--- src/rtl/cmp_seq_ctrl_if.sv ---
// Handshake/operand bundle between the hazard unit (master) and the
// multi-cycle branch comparator sequencer (slave).
interface cmp_seq_ctrl_if #(
    parameter int WIDTH = 32
);
    logic             start;
    logic [3:0]       cmp_mode;
    logic [WIDTH-1:0] a;
    logic [WIDTH-1:0] b;
    logic             flush;
    logic             busy;
    logic             done;
    logic             cmp;

    modport master (
        output start, cmp_mode, a, b, flush,
        input  busy, done, cmp
    );

    modport slave (
        input  start, cmp_mode, a, b, flush,
        output busy, done, cmp
    );
endinterface

--- src/rtl/cmp_seq_ctrl.sv ---
// Multi-cycle sequencer for the ID-stage branch comparator.
// Latches operands on start, checks STEP mirrored bit pairs (i, WIDTH-1-i)
// per RUN cycle, then pulses done with the result on cmp.
// Mode encodings: 0 = EQUAL, 1 = NOTEQUAL, 2 = NOTEQUALZ (palindrome of a);
// any other encoding behaves as EQUAL.
// Optional feature macro: CMP_EARLY_EXIT_EN -- leave RUN on the first
// mismatching step instead of always running NSTEP cycles.
module cmp_seq_ctrl #(
    parameter int WIDTH = 32,
    parameter int STEP  = 4
) (
    input  logic          clk,
    input  logic          reset,
    cmp_seq_ctrl_if.slave bus
);
    localparam int NSTEP = WIDTH / (2 * STEP);
    localparam int CNTW  = (NSTEP > 1) ? $clog2(NSTEP) : 1;
    localparam int IDXW  = (WIDTH > 1) ? $clog2(WIDTH) : 1;

    localparam logic [3:0] CMPMODE_EQUAL     = 4'd0;
    localparam logic [3:0] CMPMODE_NOTEQUAL  = 4'd1;
    localparam logic [3:0] CMPMODE_NOTEQUALZ = 4'd2;

    typedef enum logic [1:0] {
        ST_IDLE,
        ST_RUN,
        ST_DONE
    } state_t;

    state_t           state_q;
    logic [CNTW-1:0]  cnt_q;
    logic             acc_q;
    logic [WIDTH-1:0] a_q;
    logic [WIDTH-1:0] b_q;
    logic [3:0]       mode_q;
    logic             busy_q;
    logic             done_q;
    logic             cmp_q;

    logic [STEP-1:0]  pair_ok;
    logic             acc_d;
    logic             cmp_d;
    logic             last_step;
    logic             finish_d;

    // One comparator slice per bit pair examined in the current step.
    for (genvar gi = 0; gi < STEP; gi++) begin : g_pair
        logic [IDXW-1:0] lo_idx;
        logic [IDXW-1:0] hi_idx;
        assign lo_idx = IDXW'(int'(cnt_q) * STEP + gi);
        assign hi_idx = IDXW'(WIDTH - 1) - lo_idx;
        assign pair_ok[gi] = (mode_q == CMPMODE_NOTEQUALZ)
                           ? (a_q[lo_idx] == a_q[hi_idx])
                           : ((a_q[lo_idx] == b_q[lo_idx]) && (a_q[hi_idx] == b_q[hi_idx]));
    end

    assign acc_d     = acc_q & (&pair_ok);
    assign cmp_d     = (mode_q == CMPMODE_NOTEQUAL) ? ~acc_d : acc_d;
    assign last_step = (cnt_q == CNTW'(NSTEP - 1));

`ifdef CMP_EARLY_EXIT_EN
    // Once acc has dropped the answer is known; stop stepping.
    assign finish_d = last_step | ~acc_d;
`else
    assign finish_d = last_step;
`endif

    // Sequencer FSM with registered busy/done/cmp outputs.
    always_ff @(posedge clk) begin
        if (reset) begin
            state_q <= ST_IDLE;
            cnt_q   <= '0;
            acc_q   <= 1'b1;
            a_q     <= '0;
            b_q     <= '0;
            mode_q  <= CMPMODE_EQUAL;
            busy_q  <= 1'b0;
            done_q  <= 1'b0;
            cmp_q   <= 1'b0;
        end else begin
            done_q <= 1'b0;
            case (state_q)
                ST_IDLE: begin
                    // flush has nothing to abort here, so it is ignored.
                    if (bus.start) begin
                        a_q     <= bus.a;
                        b_q     <= bus.b;
                        mode_q  <= bus.cmp_mode;
                        cnt_q   <= '0;
                        acc_q   <= 1'b1;
                        busy_q  <= 1'b1;
                        state_q <= ST_RUN;
                    end
                end
                ST_RUN: begin
                    // start is not queued while running.
                    if (bus.flush) begin
                        busy_q  <= 1'b0;
                        state_q <= ST_IDLE;
                    end else begin
                        acc_q <= acc_d;
                        cnt_q <= cnt_q + CNTW'(1);
                        if (finish_d) begin
                            cmp_q   <= cmp_d;
                            done_q  <= 1'b1;
                            busy_q  <= 1'b0;
                            state_q <= ST_DONE;
                        end
                    end
                end
                ST_DONE: begin
                    if (bus.flush) begin
                        state_q <= ST_IDLE;
                    end else if (bus.start) begin
                        a_q     <= bus.a;
                        b_q     <= bus.b;
                        mode_q  <= bus.cmp_mode;
                        cnt_q   <= '0;
                        acc_q   <= 1'b1;
                        busy_q  <= 1'b1;
                        state_q <= ST_RUN;
                    end else begin
                        state_q <= ST_IDLE;
                    end
                end
                default: begin
                    busy_q  <= 1'b0;
                    state_q <= ST_IDLE;
                end
            endcase
        end
    end

    assign bus.busy = busy_q;
    assign bus.done = done_q;
    assign bus.cmp  = cmp_q;
endmodule

--- src/flat_wrapper.sv ---
// flat-port wrapper written by rule: the top's interface ports become plain ports
module cmp_seq_ctrl_flat 
#(
    parameter int WIDTH = 32,
    parameter int STEP  = 4
)
  (clk, reset, bus_start, bus_cmp_mode, bus_a, bus_b, bus_flush, bus_busy, bus_done, bus_cmp);
  cmp_seq_ctrl_if #(.WIDTH(WIDTH)) bus_i ();
  input  logic clk;
  input  logic reset;
  input wire logic [$bits(bus_i.start)-1:0] bus_start;
  input wire logic [$bits(bus_i.cmp_mode)-1:0] bus_cmp_mode;
  input wire logic [$bits(bus_i.a)-1:0] bus_a;
  input wire logic [$bits(bus_i.b)-1:0] bus_b;
  input wire logic [$bits(bus_i.flush)-1:0] bus_flush;
  output wire logic [$bits(bus_i.busy)-1:0] bus_busy;
  output wire logic [$bits(bus_i.done)-1:0] bus_done;
  output wire logic [$bits(bus_i.cmp)-1:0] bus_cmp;
  assign bus_i.start = bus_start;
  assign bus_i.cmp_mode = bus_cmp_mode;
  assign bus_i.a = bus_a;
  assign bus_i.b = bus_b;
  assign bus_i.flush = bus_flush;
  assign bus_busy = bus_i.busy;
  assign bus_done = bus_i.done;
  assign bus_cmp = bus_i.cmp;
  cmp_seq_ctrl #(.WIDTH(WIDTH), .STEP(STEP)) u_core (.clk(clk), .reset(reset), .bus(bus_i));
endmodule
--- config.mk ---
export PLATFORM = asap7
export DESIGN_NAME = cmp_seq_ctrl_flat
export DESIGN_NICKNAME = d
export VERILOG_FILES = /design/src/rtl/cmp_seq_ctrl_if.sv /design/src/rtl/cmp_seq_ctrl.sv /design/src/flat_wrapper.sv
export SDC_FILE = /design/constraint.sdc
export NUM_CORES = 1
export LEC_CHECK = 0
export BUFFER_PORTS_ARGS = -buffer_cell BUFx2_ASAP7_75t_R
export CORE_MARGIN = 2
export CORE_UTILIZATION = 61
export CORNER = BC
export CTS_CLUSTER_SIZE = 16
export DETAILED_ROUTE_END_ITERATION = 10
export PLACE_DENSITY = 0.95
export SLEW_MARGIN = 20
export SYNTH_ARGS = -nofsm -noshare
export SYNTH_HDL_FRONTEND = slang
export SYNTH_SLANG_ARGS = --single-unit
--- constraint.sdc ---
# times in ps, capacitances in fF
create_clock -name clk -period 710 [get_ports clk]
set_input_delay 0 -clock clk [delete_from_list [all_inputs] [get_ports clk]]
set_output_delay 0 -clock clk [all_outputs]
set_load 2 [all_outputs]
* After elaboration in Yosys (flattened, before gate mapping)
Cells that the tools add are included.
Operators by class: add/sub/neg operators 8, $lt $le $gt $ge 8, equality and inequality tests 21, muxes and demuxes 66, bitwise logic cells 4, reduce and logical (&&, ||, !) cells 14
Operators with widths (number):
- 32-bit two-way mux | 4
- 32-bit case mux with 2 select lines | 2
- 1-bit binary-select mux with 5-bit select | 14
- 5-bit by 6-bit < comparator with 1-bit output, second input constant | 7
- 1-bit two-way mux | 30
- 5-bit subtractor, first input constant | 3
- 2-bit two-way mux | 7
- 1-bit equality test | 12
- 2-bit case mux with 3 select lines | 2
- 4-bit by 2-bit adder with 5-bit output, second input constant | 2
- 4-bit two-way mux | 2
- 4-bit case mux with 2 select lines | 1
- 4-bit by 6-bit < comparator with 1-bit output, second input constant | 1
- 2-bit inequality test, second input constant | 3
- 1-bit case mux with 3 select lines | 2
- 2-bit AND reduction | 3
- 3-bit AND reduction | 2
- 4-bit by 1-bit adder with 5-bit output, second input constant | 1
- 5-bit by 4-bit subtractor with 5-bit output, first input constant | 1
- 1-bit binary-select mux with 2-bit select | 2
- 2-bit equality test, second input constant | 2
- 4-bit by 1-bit equality test with 1-bit output, second input constant | 1
- 4-bit by 2-bit equality test with 1-bit output, second input constant | 1
- 1-bit logical AND | 4
- other kinds (10) | 12
Word-level totals: register bits after elaboration 76, bits of input ports 72, output and inout bits 3, logic and storage cells 130

* Logic depth before layout (Yosys ltp)
Gate-level depths: netlist (run 1).
depth after elaboration 11, depth in mapped cells 10, depth with buffers taken out 8

* Least setup slack after synthesis (run 1)
OpenSTA, ideal clock, no wires.
path type register -> register, start point reg u_core.cnt_q[0], end point reg u_core.cmp_q, in the netlist u_core.bus.cmp, setup time 15.2 ps, arrival time 231.8 ps, data required time 694.8 ps, slack 463.0 ps, cell stages (with the launch flop) 11, path buffers 2, clock period less this slack 247.0 ps, cell sequence DFFHQNx1 > BUFx12f > BUFx12f > NAND2x1 > OA211x2 > AO21x2 > XOR2x1 > OR5x1 > OA21x2 > XOR2x2 > OA211x2
On the way: longest elaborated chain between the ends 11, elaborated cells on any way between the ends 65, classes of those cells add/sub: 7; eq/ne: 13; mux: 37; bitwise: 2; reduce/logical: 6
RTL lines:
- start: declaration | line cmp_seq_ctrl.sv:31 | logic [CNTW-1:0] cnt_q;
- start signal: assignment | line cmp_seq_ctrl.sv:102 | cnt_q <= cnt_q + CNTW'(1);
- 4-bit by 1-bit adder with 5-bit output / 4-bit by 2-bit adder with 5-bit output (equally long branches) | line cmp_seq_ctrl.sv:50 | assign lo_idx = IDXW'(int'(cnt_q) * STEP + gi);
- 5-bit subtractor | line cmp_seq_ctrl.sv:51 | assign hi_idx = IDXW'(WIDTH - 1) - lo_idx;
- 1-bit binary-select mux with 5-bit select (on tied branches) | line cmp_seq_ctrl.sv:53, cmp_seq_ctrl.sv:54
- 1-bit two-way mux (on tied branches) | line cmp_seq_ctrl.sv:53, cmp_seq_ctrl.sv:54
- 1-bit equality test | line cmp_seq_ctrl.sv:54 | : ((a_q[lo_idx] == b_q[lo_idx]) && (a_q[hi_idx] == b_q[hi_idx]));
- 1-bit logical AND | line cmp_seq_ctrl.sv:54
- 1-bit two-way mux | line cmp_seq_ctrl.sv:53 | ? (a_q[lo_idx] == a_q[hi_idx])
- 4-bit AND reduction | line cmp_seq_ctrl.sv:57 | assign acc_d = acc_q & (&pair_ok);
- 1-bit AND | line cmp_seq_ctrl.sv:57
- 1-bit NOT | line cmp_seq_ctrl.sv:58 | assign cmp_d = (mode_q == CMPMODE_NOTEQUAL) ? ~acc_d : acc_d;
- 1-bit two-way mux | line cmp_seq_ctrl.sv:58
- end signal: assignment | line cmp_seq_ctrl.sv:104 | cmp_q <= cmp_d;
- end: declaration | line cmp_seq_ctrl.sv:38 | logic cmp_q;
Parallel ways exist; a longest one is shown, timed or not. The select of a mux whose other input is x is not followed. A chain may end at the register's enable or synchronous reset.

* Worst setup path in the final report (run 1)
start point reg u_core.cnt_q[1], end point reg u_core.cmp_q, in the netlist u_core.bus.cmp
Same word-level chain as after synthesis.

==> flow_summary.json, run 1 <==
{
  "avgSynthCellArea_sq_um": 0.135,
  "r2r-start": "u_core.cnt_q[1]",
  "die_h_microns": 13.4,
  "syn_inst": 401,
  "io_pins": 75,
  "antenna_cells": 0,
  "firstDrtPassIters": 4,
  "synth.distinct_cells": 30,
  "synthToLayoutAreaGrowth_pct": 38.2,
  "rrSetupSlack_ps": 367,
  "cap_viol_max_count": 0,
  "slew_viol_final": 0,
  "finalSetupViolations": 0,
  "nFillCells": 238,
  "crit_type": "reg2reg",
  "worstPathArrival_ps": 382,
  "ys_warn_count": 1,
  "final_util_pct": 87.4,
  "min_to": "u_core.acc_q",
  "grt_use_total_pct": 8.67,
  "nets": 725,
  "gp_congestion": 0.589,
  "clock_latency_ps": 50,
  "crit_top_cell": "OA211x2",
  "fmax_ghz": 2.91,
  "cts_buffers": 9,
  "fin_tns_setup_ps": 0,
  "holdCritPathClass": "in2reg",
  "switchingPower_uw": 118,
  "syn_nets": 473,
  "hpwl_microns": 812,
  "rsz0062_at_grt": "no",
  "p_comb_share_pct": 27.1,
  "p_leak_uw": 0.0474,
  "clk_path_buf_depth": 2,
  "cts_tree": "done",
  "powerDensity_nw_per_um2": 5330,
  "cts_setup_buffers": 0,
  "drt_iter0_markers": 234,
  "drc": 0,
  "seqPwrFrac_pct": 46.6,
  "vias": 5145,
  "path_clk_slew_ps": 28,
  "max_stage_delay_ps": 86,
  "p_sw_share_pct": 29.5,
  "period_minus_slack_ps": 343,
  "viasPerCell": 7.09,
  "start_util_pct": 63.2,
  "timing.rr.end": "u_core.bus.cmp",
  "timing.final.crit_share_pct": 48.3,
  "skew_ps": 5.96,
  "worstSetupEndpointType": "flip-flop",
  "grt_first_pass_wirelength_mm": 2.05,
  "mostFrequentLayoutCell": "BUFx2",
  "slew_headroom_pct": 31.9,
  "whs_path_depth": 6,
  "cts_root_buf": "BUFx2",
  "multi_input_area_sq_um": 27.7,
  "regArea_sq_um": 22.2,
  "ir_worst_vdd_mv": 2.15,
  "die-area_sq_um": 180,
  "slowest_stage": "DFFHQNx1",
  "internal_power_uw": 282,
  "tightest_slew_ps": 218,
  "path_cells": "INVx1 > OA211x2 > OA211x2 > AO211x2 > OR5x1 > OA21x2 > XOR2x2 > OA211x2",
  "final_cell_mix": "BUFx2 (280), OA211x2 (87), DFFHQNx1 (76)",
  "cp_max_fo": 20,
  "post_drt_wl_per_cell_microns": 2.34,
  "dieWidth_microns": 13.4,
  "final_antenna_net_count": 0,
  "synth.ff_latch_count": 76,
  "yosysSeqAreaShare_pct": 40.9,
  "critPathLaunchType": "flip-flop",
  "power_uw": 400,
  "hold_viol_final": 0,
  "grt_max_degree": 66,
  "outcome": "complete, no violations",
  "reg2regPathDepth": 8,
  "cts_num_sinks": 76,
  "syn_area_sq_um": 54.2,
  "overflow": 0,
  "core_sq_um": 85.8,
  "rows": 34,
  "wl_mm": 1.70,
  "h-tree-depth": 3,
  "worstPathRequired_ps": 749,
  "place.port_buffers": 74,
  "hp-start": "bus_start",
  "power_frac_clock_pct": 26.3,
  "drive_gt1_share_pct": 65.8,
  "grt_pass1_vias": 4270
}
[worst max-delay path: cells and delay by family (launching register included)]
kind | cells | cell delay (ps)
AO/OA/AOI/OAI | 5 | 132
flip-flops | 1 | 86
buffers and inverters | 1 | 58
AND/OR/NAND/NOR | 1 | 32
XOR/XNOR | 1 | 23
[power by group through the flow]
| stage | logic [uW] | registers (uW) | clock network (uW) |
|---|---|---|---|
| global placement | 74.2 | 191 | 0 |
| finish | 108 | 186 | 105 |
| CTS | 90.5 | 185 | 102 |
| floorplan | 63.5 | 190 | 0 |
| global route | 111 | 187 | 109 |
| detailed placement | 75.4 | 191 | 0 |
[cells by family (layout without fill, tap and decap cells)]
group                      count (synthesis)  in the layout  synth area share, %
DFF                                       76             76                 40.9
adders and majority gates                  1              1                0.242
and+or+nand+nor                          121            121                 19.7
buffers and inverters                     62            319                 8.12
AOI/OAI and AO/OA                        130            130                 27.8
xor gates and xnor gates                  11             11                 3.31
[layout make-up]
class / count / share of cell area [%]
flip-flops and latches: 76 / 29.6
repair buffers: 274 / 27.1
clock buffers: 11 / 1.56
well taps: 68 / 2.64
multi-input cells: 263 / 36.9
inverters: 29 / 1.71
clock inverters: 5 / 0.525
[per-layer routing]
layer	routed length [microns]	vias up	global-route usage, %	part of all wire [%]
M7	0	-	0	0
M6	0	0	0	0
M5	88	2	3.12	5.2
M4	200	85	3.34	12
M3	901	516	18.8	53
M2	505	2658	16.8	30
M1	-	1884	-	-
[repair_timing]
action,4_1_cts,5_1_grt
gates resized for setup,0,0
endpoints found under the hold margin,73,35
hold buffers,109,87
endpoints found under the setup margin,0,0
[state kept, by name, indices dropped and copies added, names as in the netlist]
| signal | cells |
|---|---|
| u_core.cnt_q | 2 |
| u_core.a_q | 32 |
| u_core.mode_q | 4 |
| u_core.state_q | 2 |
| u_core.acc_q | 1 |
| u_core.bus.busy | 1 |
| u_core.bus.cmp | 1 |
| u_core.b_q | 32 |
| u_core.bus.done | 1 |
[cells in the mapped netlist]
| master | instances | area share [%] |
|---|---|---|
| BUFx2 | 26 | 3.5 |
| AO21x1 | 14 | 2.3 |
| OR5x1 | 2 | 0.43 |
| OR4x1 | 1 | 0.19 |
| INVx1 | 28 | 2.3 |
| NAND2x1 | 73 | 12 |
| XOR2x2 | 8 | 2.4 |
| MAJx2 | 1 | 0.24 |
| AOI21x1 | 2 | 0.43 |
| XNOR2x1 | 1 | 0.32 |
| BUFx4f | 1 | 0.22 |
| OAI22x1 | 1 | 0.27 |
| DFFHQNx1 | 76 | 41 |
| BUFx3 | 2 | 0.32 |
| XNOR2x2 | 1 | 0.30 |
| OA211x2 | 87 | 19 |
| AO211x2 | 3 | 1.3 |
| AND2x2 | 2 | 0.32 |
| NOR2x1 | 4 | 0.65 |
| XOR2x1 | 1 | 0.32 |
| AOI211x1 | 1 | 0.32 |
| OA21x2 | 6 | 1.1 |
| BUFx12f | 3 | 1.5 |
| AO21x2 | 1 | 0.19 |
| INVx2 | 1 | 0.11 |
| BUFx6f | 1 | 0.27 |
| OR3x1 | 5 | 0.81 |
| OAI21x1 | 15 | 3.2 |
| AND3x1 | 2 | 0.32 |
| OR2x2 | 32 | 5.2 |
[worst max-delay path by stage]
stage,slack [ps],startpoint,cells after the start,end
final,367,u_core.cnt_q[1],8,u_core.bus.cmp
after global routing,365,u_core.cnt_q[1],8,u_core.bus.cmp
after CTS,381,u_core.cnt_q[1],8,u_core.bus.cmp
after detailed placement,381,u_core.cnt_q[1],8,u_core.bus.cmp
after global placement,389,u_core.cnt_q[1],8,u_core.bus.cmp
after floorplan,463,u_core.cnt_q[0],10,u_core.bus.cmp
[through the flow]
stage / setup slack, ps / hold WS [ps] / instance area [sq um] / cells
floorplan: 463 / 4.29 / 54.2 / 401
global placement: 389 / 14.1 / 58.7 / 512
detailed placement: 381 / 14.7 / 59.1 / 514
CTS: 381 / -30.0 / 68.6 / 639
global route: 365 / 0.443 / 75.0 / 726
finish: 367 / 0.837 / 75.0 / 726
Note: power is estimated with default switching activity, not from simulation.
==> run 2, diff against run 1 <==
- ABC_AREA: not set -> 1
- CORE_UTILIZATION: 61 -> 52
- PLACE_DENSITY: 0.95 -> 0.87
- clock period: 710 -> 300 ps (I/O delays scaled with it)
==> run 2 against run 1 <==
Effect of this change:
- critical path type unchanged
- count of clock-buffer cells in the layout up 3
- core utilization down 11 points
- final cell count up 13%
- sequential share of layout area down 2.7 points
- via count down 0.99%
==> flow_summary.json, run 2 <==
{
  "largestRegisters": "u_core.a_q x32, u_core.b_q x32, u_core.mode_q x4",
  "final_cell_mix": "BUFx2 (313), DFFHQNx1 (76), NAND2x1 (73)",
  "synth.area.top_cells": "DFFHQNx1 (38%), NAND2x1 (11%), OA211x2 (10%)",
  "hold_buffers": 119,
  "syn_inst": 443,
  "place.port_buffers": 74,
  "nets": 810,
  "cts_tree": "done",
  "die_h_microns": 14.6,
  "h-tree-depth": 3,
  "overflow": 0,
  "io_pins": 75,
  "drive_gt1_share_pct": 59.9,
  "hold_viol_final": 0,
  "synth.most_common_cell": "DFFHQNx1",
  "rows": 38,
  "grt_use_total_pct": 7.29,
  "ir_worst_vdd_mv": 5.08,
  "r2r-start": "u_core.cnt_q[0]",
  "antenna_cells": 0,
  "hpwl_microns": 866,
  "drc": 0,
  "clock_latency_ps": 48,
  "period_minus_slack_ps": 263,
  "grt_first_pass_wirelength_mm": 2.05,
  "fmax_ghz": 3.80,
  "async_reset_ff_share_pct": 0,
  "slew_viol_final": 0,
  "synthToLayoutAreaGrowth_pct": 40.9,
  "crit_type": "reg2reg",
  "final_antenna_net_count": 0,
  "viasPerCell": 6.24,
  "drt-m2-wl_microns": 511,
  "synth_common_cells": "DFFHQNx1 (76), NAND2x1 (73), NOR2x1 (57), OA211x2 (51), OA21x2 (42)",
  "p_leak_uw": 0.0505,
  "slowest_stage": "DFFHQNx1",
  "wl_mm": 1.47,
  "rrSetupSlack_ps": 37,
  "holdCritPathClass": "in2reg",
  "cp_max_fo": 16,
  "cts_buffers": 9,
  "vias": 5094,
  "worstSetupEndpointType": "flip-flop",
  "yosysSeqAreaShare_pct": 37.9,
  "path_clk_slew_ps": 24,
  "endpoint": "u_core.acc_q",
  "cts_setup_buffers": 0,
  "cp_top_family": "simple AND/OR/NAND/NOR gates",
  "synth_ff_type": "DFFHQNx1",
  "path_cells": "BUFx3 > NOR2x1 > OAI21x1 > NAND2x2 > XNOR2x1 > NAND2x1 > NOR2x1 > NAND3x1 > AOI21x1 > NOR2x1 > OAI21x1 > BUFx2",
  "start_util_pct": 54.1,
  "power_uw": 973,
  "firstDrtPassIters": 4,
  "crit_top_cell": "NOR2x1",
  "synth.ff_latch_count": 76,
  "critPathLaunchType": "flip-flop",
  "crit_buf_inv": 2,
  "synth_top_area_share_pct": 37.9,
  "fin_cells": 817,
  "reg2regPathDepth": 12,
  "finalSetupViolations": 0,
  "skew_ps": 4.15,
  "fin_tns_setup_ps": 0,
  "whs_ps": 4.17,
  "timing.rr.end": "u_core.acc_q",
  "rsz0062_at_grt": "no",
  "placed_cell_area_sq_um": 64.1,
  "post_cts_resized": 0,
  "clk_path_buf_depth": 2,
  "syn_nets": 515,
  "synth.distinct_cells": 28,
  "dieWidth_microns": 14.6,
  "die-area_sq_um": 213,
  "core_sq_um": 108,
  "powerDensity_nw_per_um2": 11800,
  "cap_viol_max_count": 0,
  "place_inst": 573,
  "drt_iter0_markers": 171,
  "cp.depth": 12,
  "synth_largest_area_cell": "DFFHQNx1",
  "wl_m4_microns": 103,
  "grt_pass1_vias": 4419,
  "mostFrequentLayoutCell": "BUFx2",
  "avgSynthCellArea_sq_um": 0.132,
  "tightest_slew_ps": 129,
  "max_stage_delay_ps": 70,
  "route.m3.wl_microns": 777,
  "gp_congestion": 0.564,
  "ys_warn_count": 1,
  "cts_root_buf": "BUFx2",
  "worstPathRequired_ps": 340,
  "slew_headroom_pct": 59.6,
  "crit_start": "u_core.cnt_q[0]",
  "grt_max_degree": 45,
  "final_cell_area_sq_um": 82.4,
  "post_drt_wl_per_cell_microns": 1.80,
  "outcome": "complete, no violations",
  "syn_area_sq_um": 58.5,
  "cts_num_sinks": 76,
  "timing.final.crit_share_pct": 87.8,
  "worstPathArrival_ps": 304
}
-- run 2: per-layer routing --
metal | part of all wire (%) | GRT usage, % | up-vias
M4 | 7.0 | 2.41 | 65
M5 | 5.5 | 3.24 | 0
M1 | - | - | 2058
M3 | 53 | 15.3 | 258
M2 | 35 | 14.4 | 2713
M7 | 0 | 0 | -
M6 | 0 | 0 | 0
-- run 2: worst register-to-register path, delay by kind of cell (launching register included) --
kind	cells	stage delay, ps
AND/OR/NAND/NOR	6	79
flip-flops	1	70
buffers and inverters	2	54
AO/OA/AOI/OAI	3	36
XOR/XNOR	1	19
-- run 2: how the worst min path moves through the flow --
stage / start / end / slack, ps / cells after the start
after floorplan: reset / u_core.bus.done / -4 / 1
after global placement: reset / u_core.bus.done / 16 / 2
after detailed placement: reset / u_core.state_q[1] / 16 / 2
after CTS: bus_b[14] / u_core.b_q[14] / -31 / 2
after global routing: bus_a[2] / u_core.a_q[2] / -0.01 / 5
final: bus_a[2] / u_core.a_q[2] / 4 / 5
-- run 2: final cells by class --
type                    count  area (sq um)
fillers                   441          25.7
inverters                  36          1.81
clock buffers              14          1.47
flip-flops and latches     76          22.2
well taps                  76          2.22
multi-input cells         300          31.3
repair buffers            315          23.4
-- run 2: logic make-up (layout without fill, tap and decap cells) --
kind of cell	count (synthesis)	after routing	synth area share [%]
and+or+nand+nor	151	151	24.2
adders and majority gates	1	1	0.224
xor gates and xnor gates	8	8	2.27
DFF	76	76	37.9
AOI/OAI and AO/OA	140	140	26.9
buffers and inverters	67	365	8.53
-- run 2: power by group --
part           internal, uW  total, uW  switching, uW
logic                   165        292            127
clock network           109        240            132
registers               416        441           24.9
-- run 2: metrics by stage --
stage / util [%] / worst slack [ps]
6_report: 76.2 / 36.6
5_1_grt: 76.2 / 27.3
4_1_cts: 68.8 / 39.7
3_5_place_dp: 59.4 / 47.8
3_3_place_gp: 59.4 / 54.3
2_1_floorplan: - / 92.6
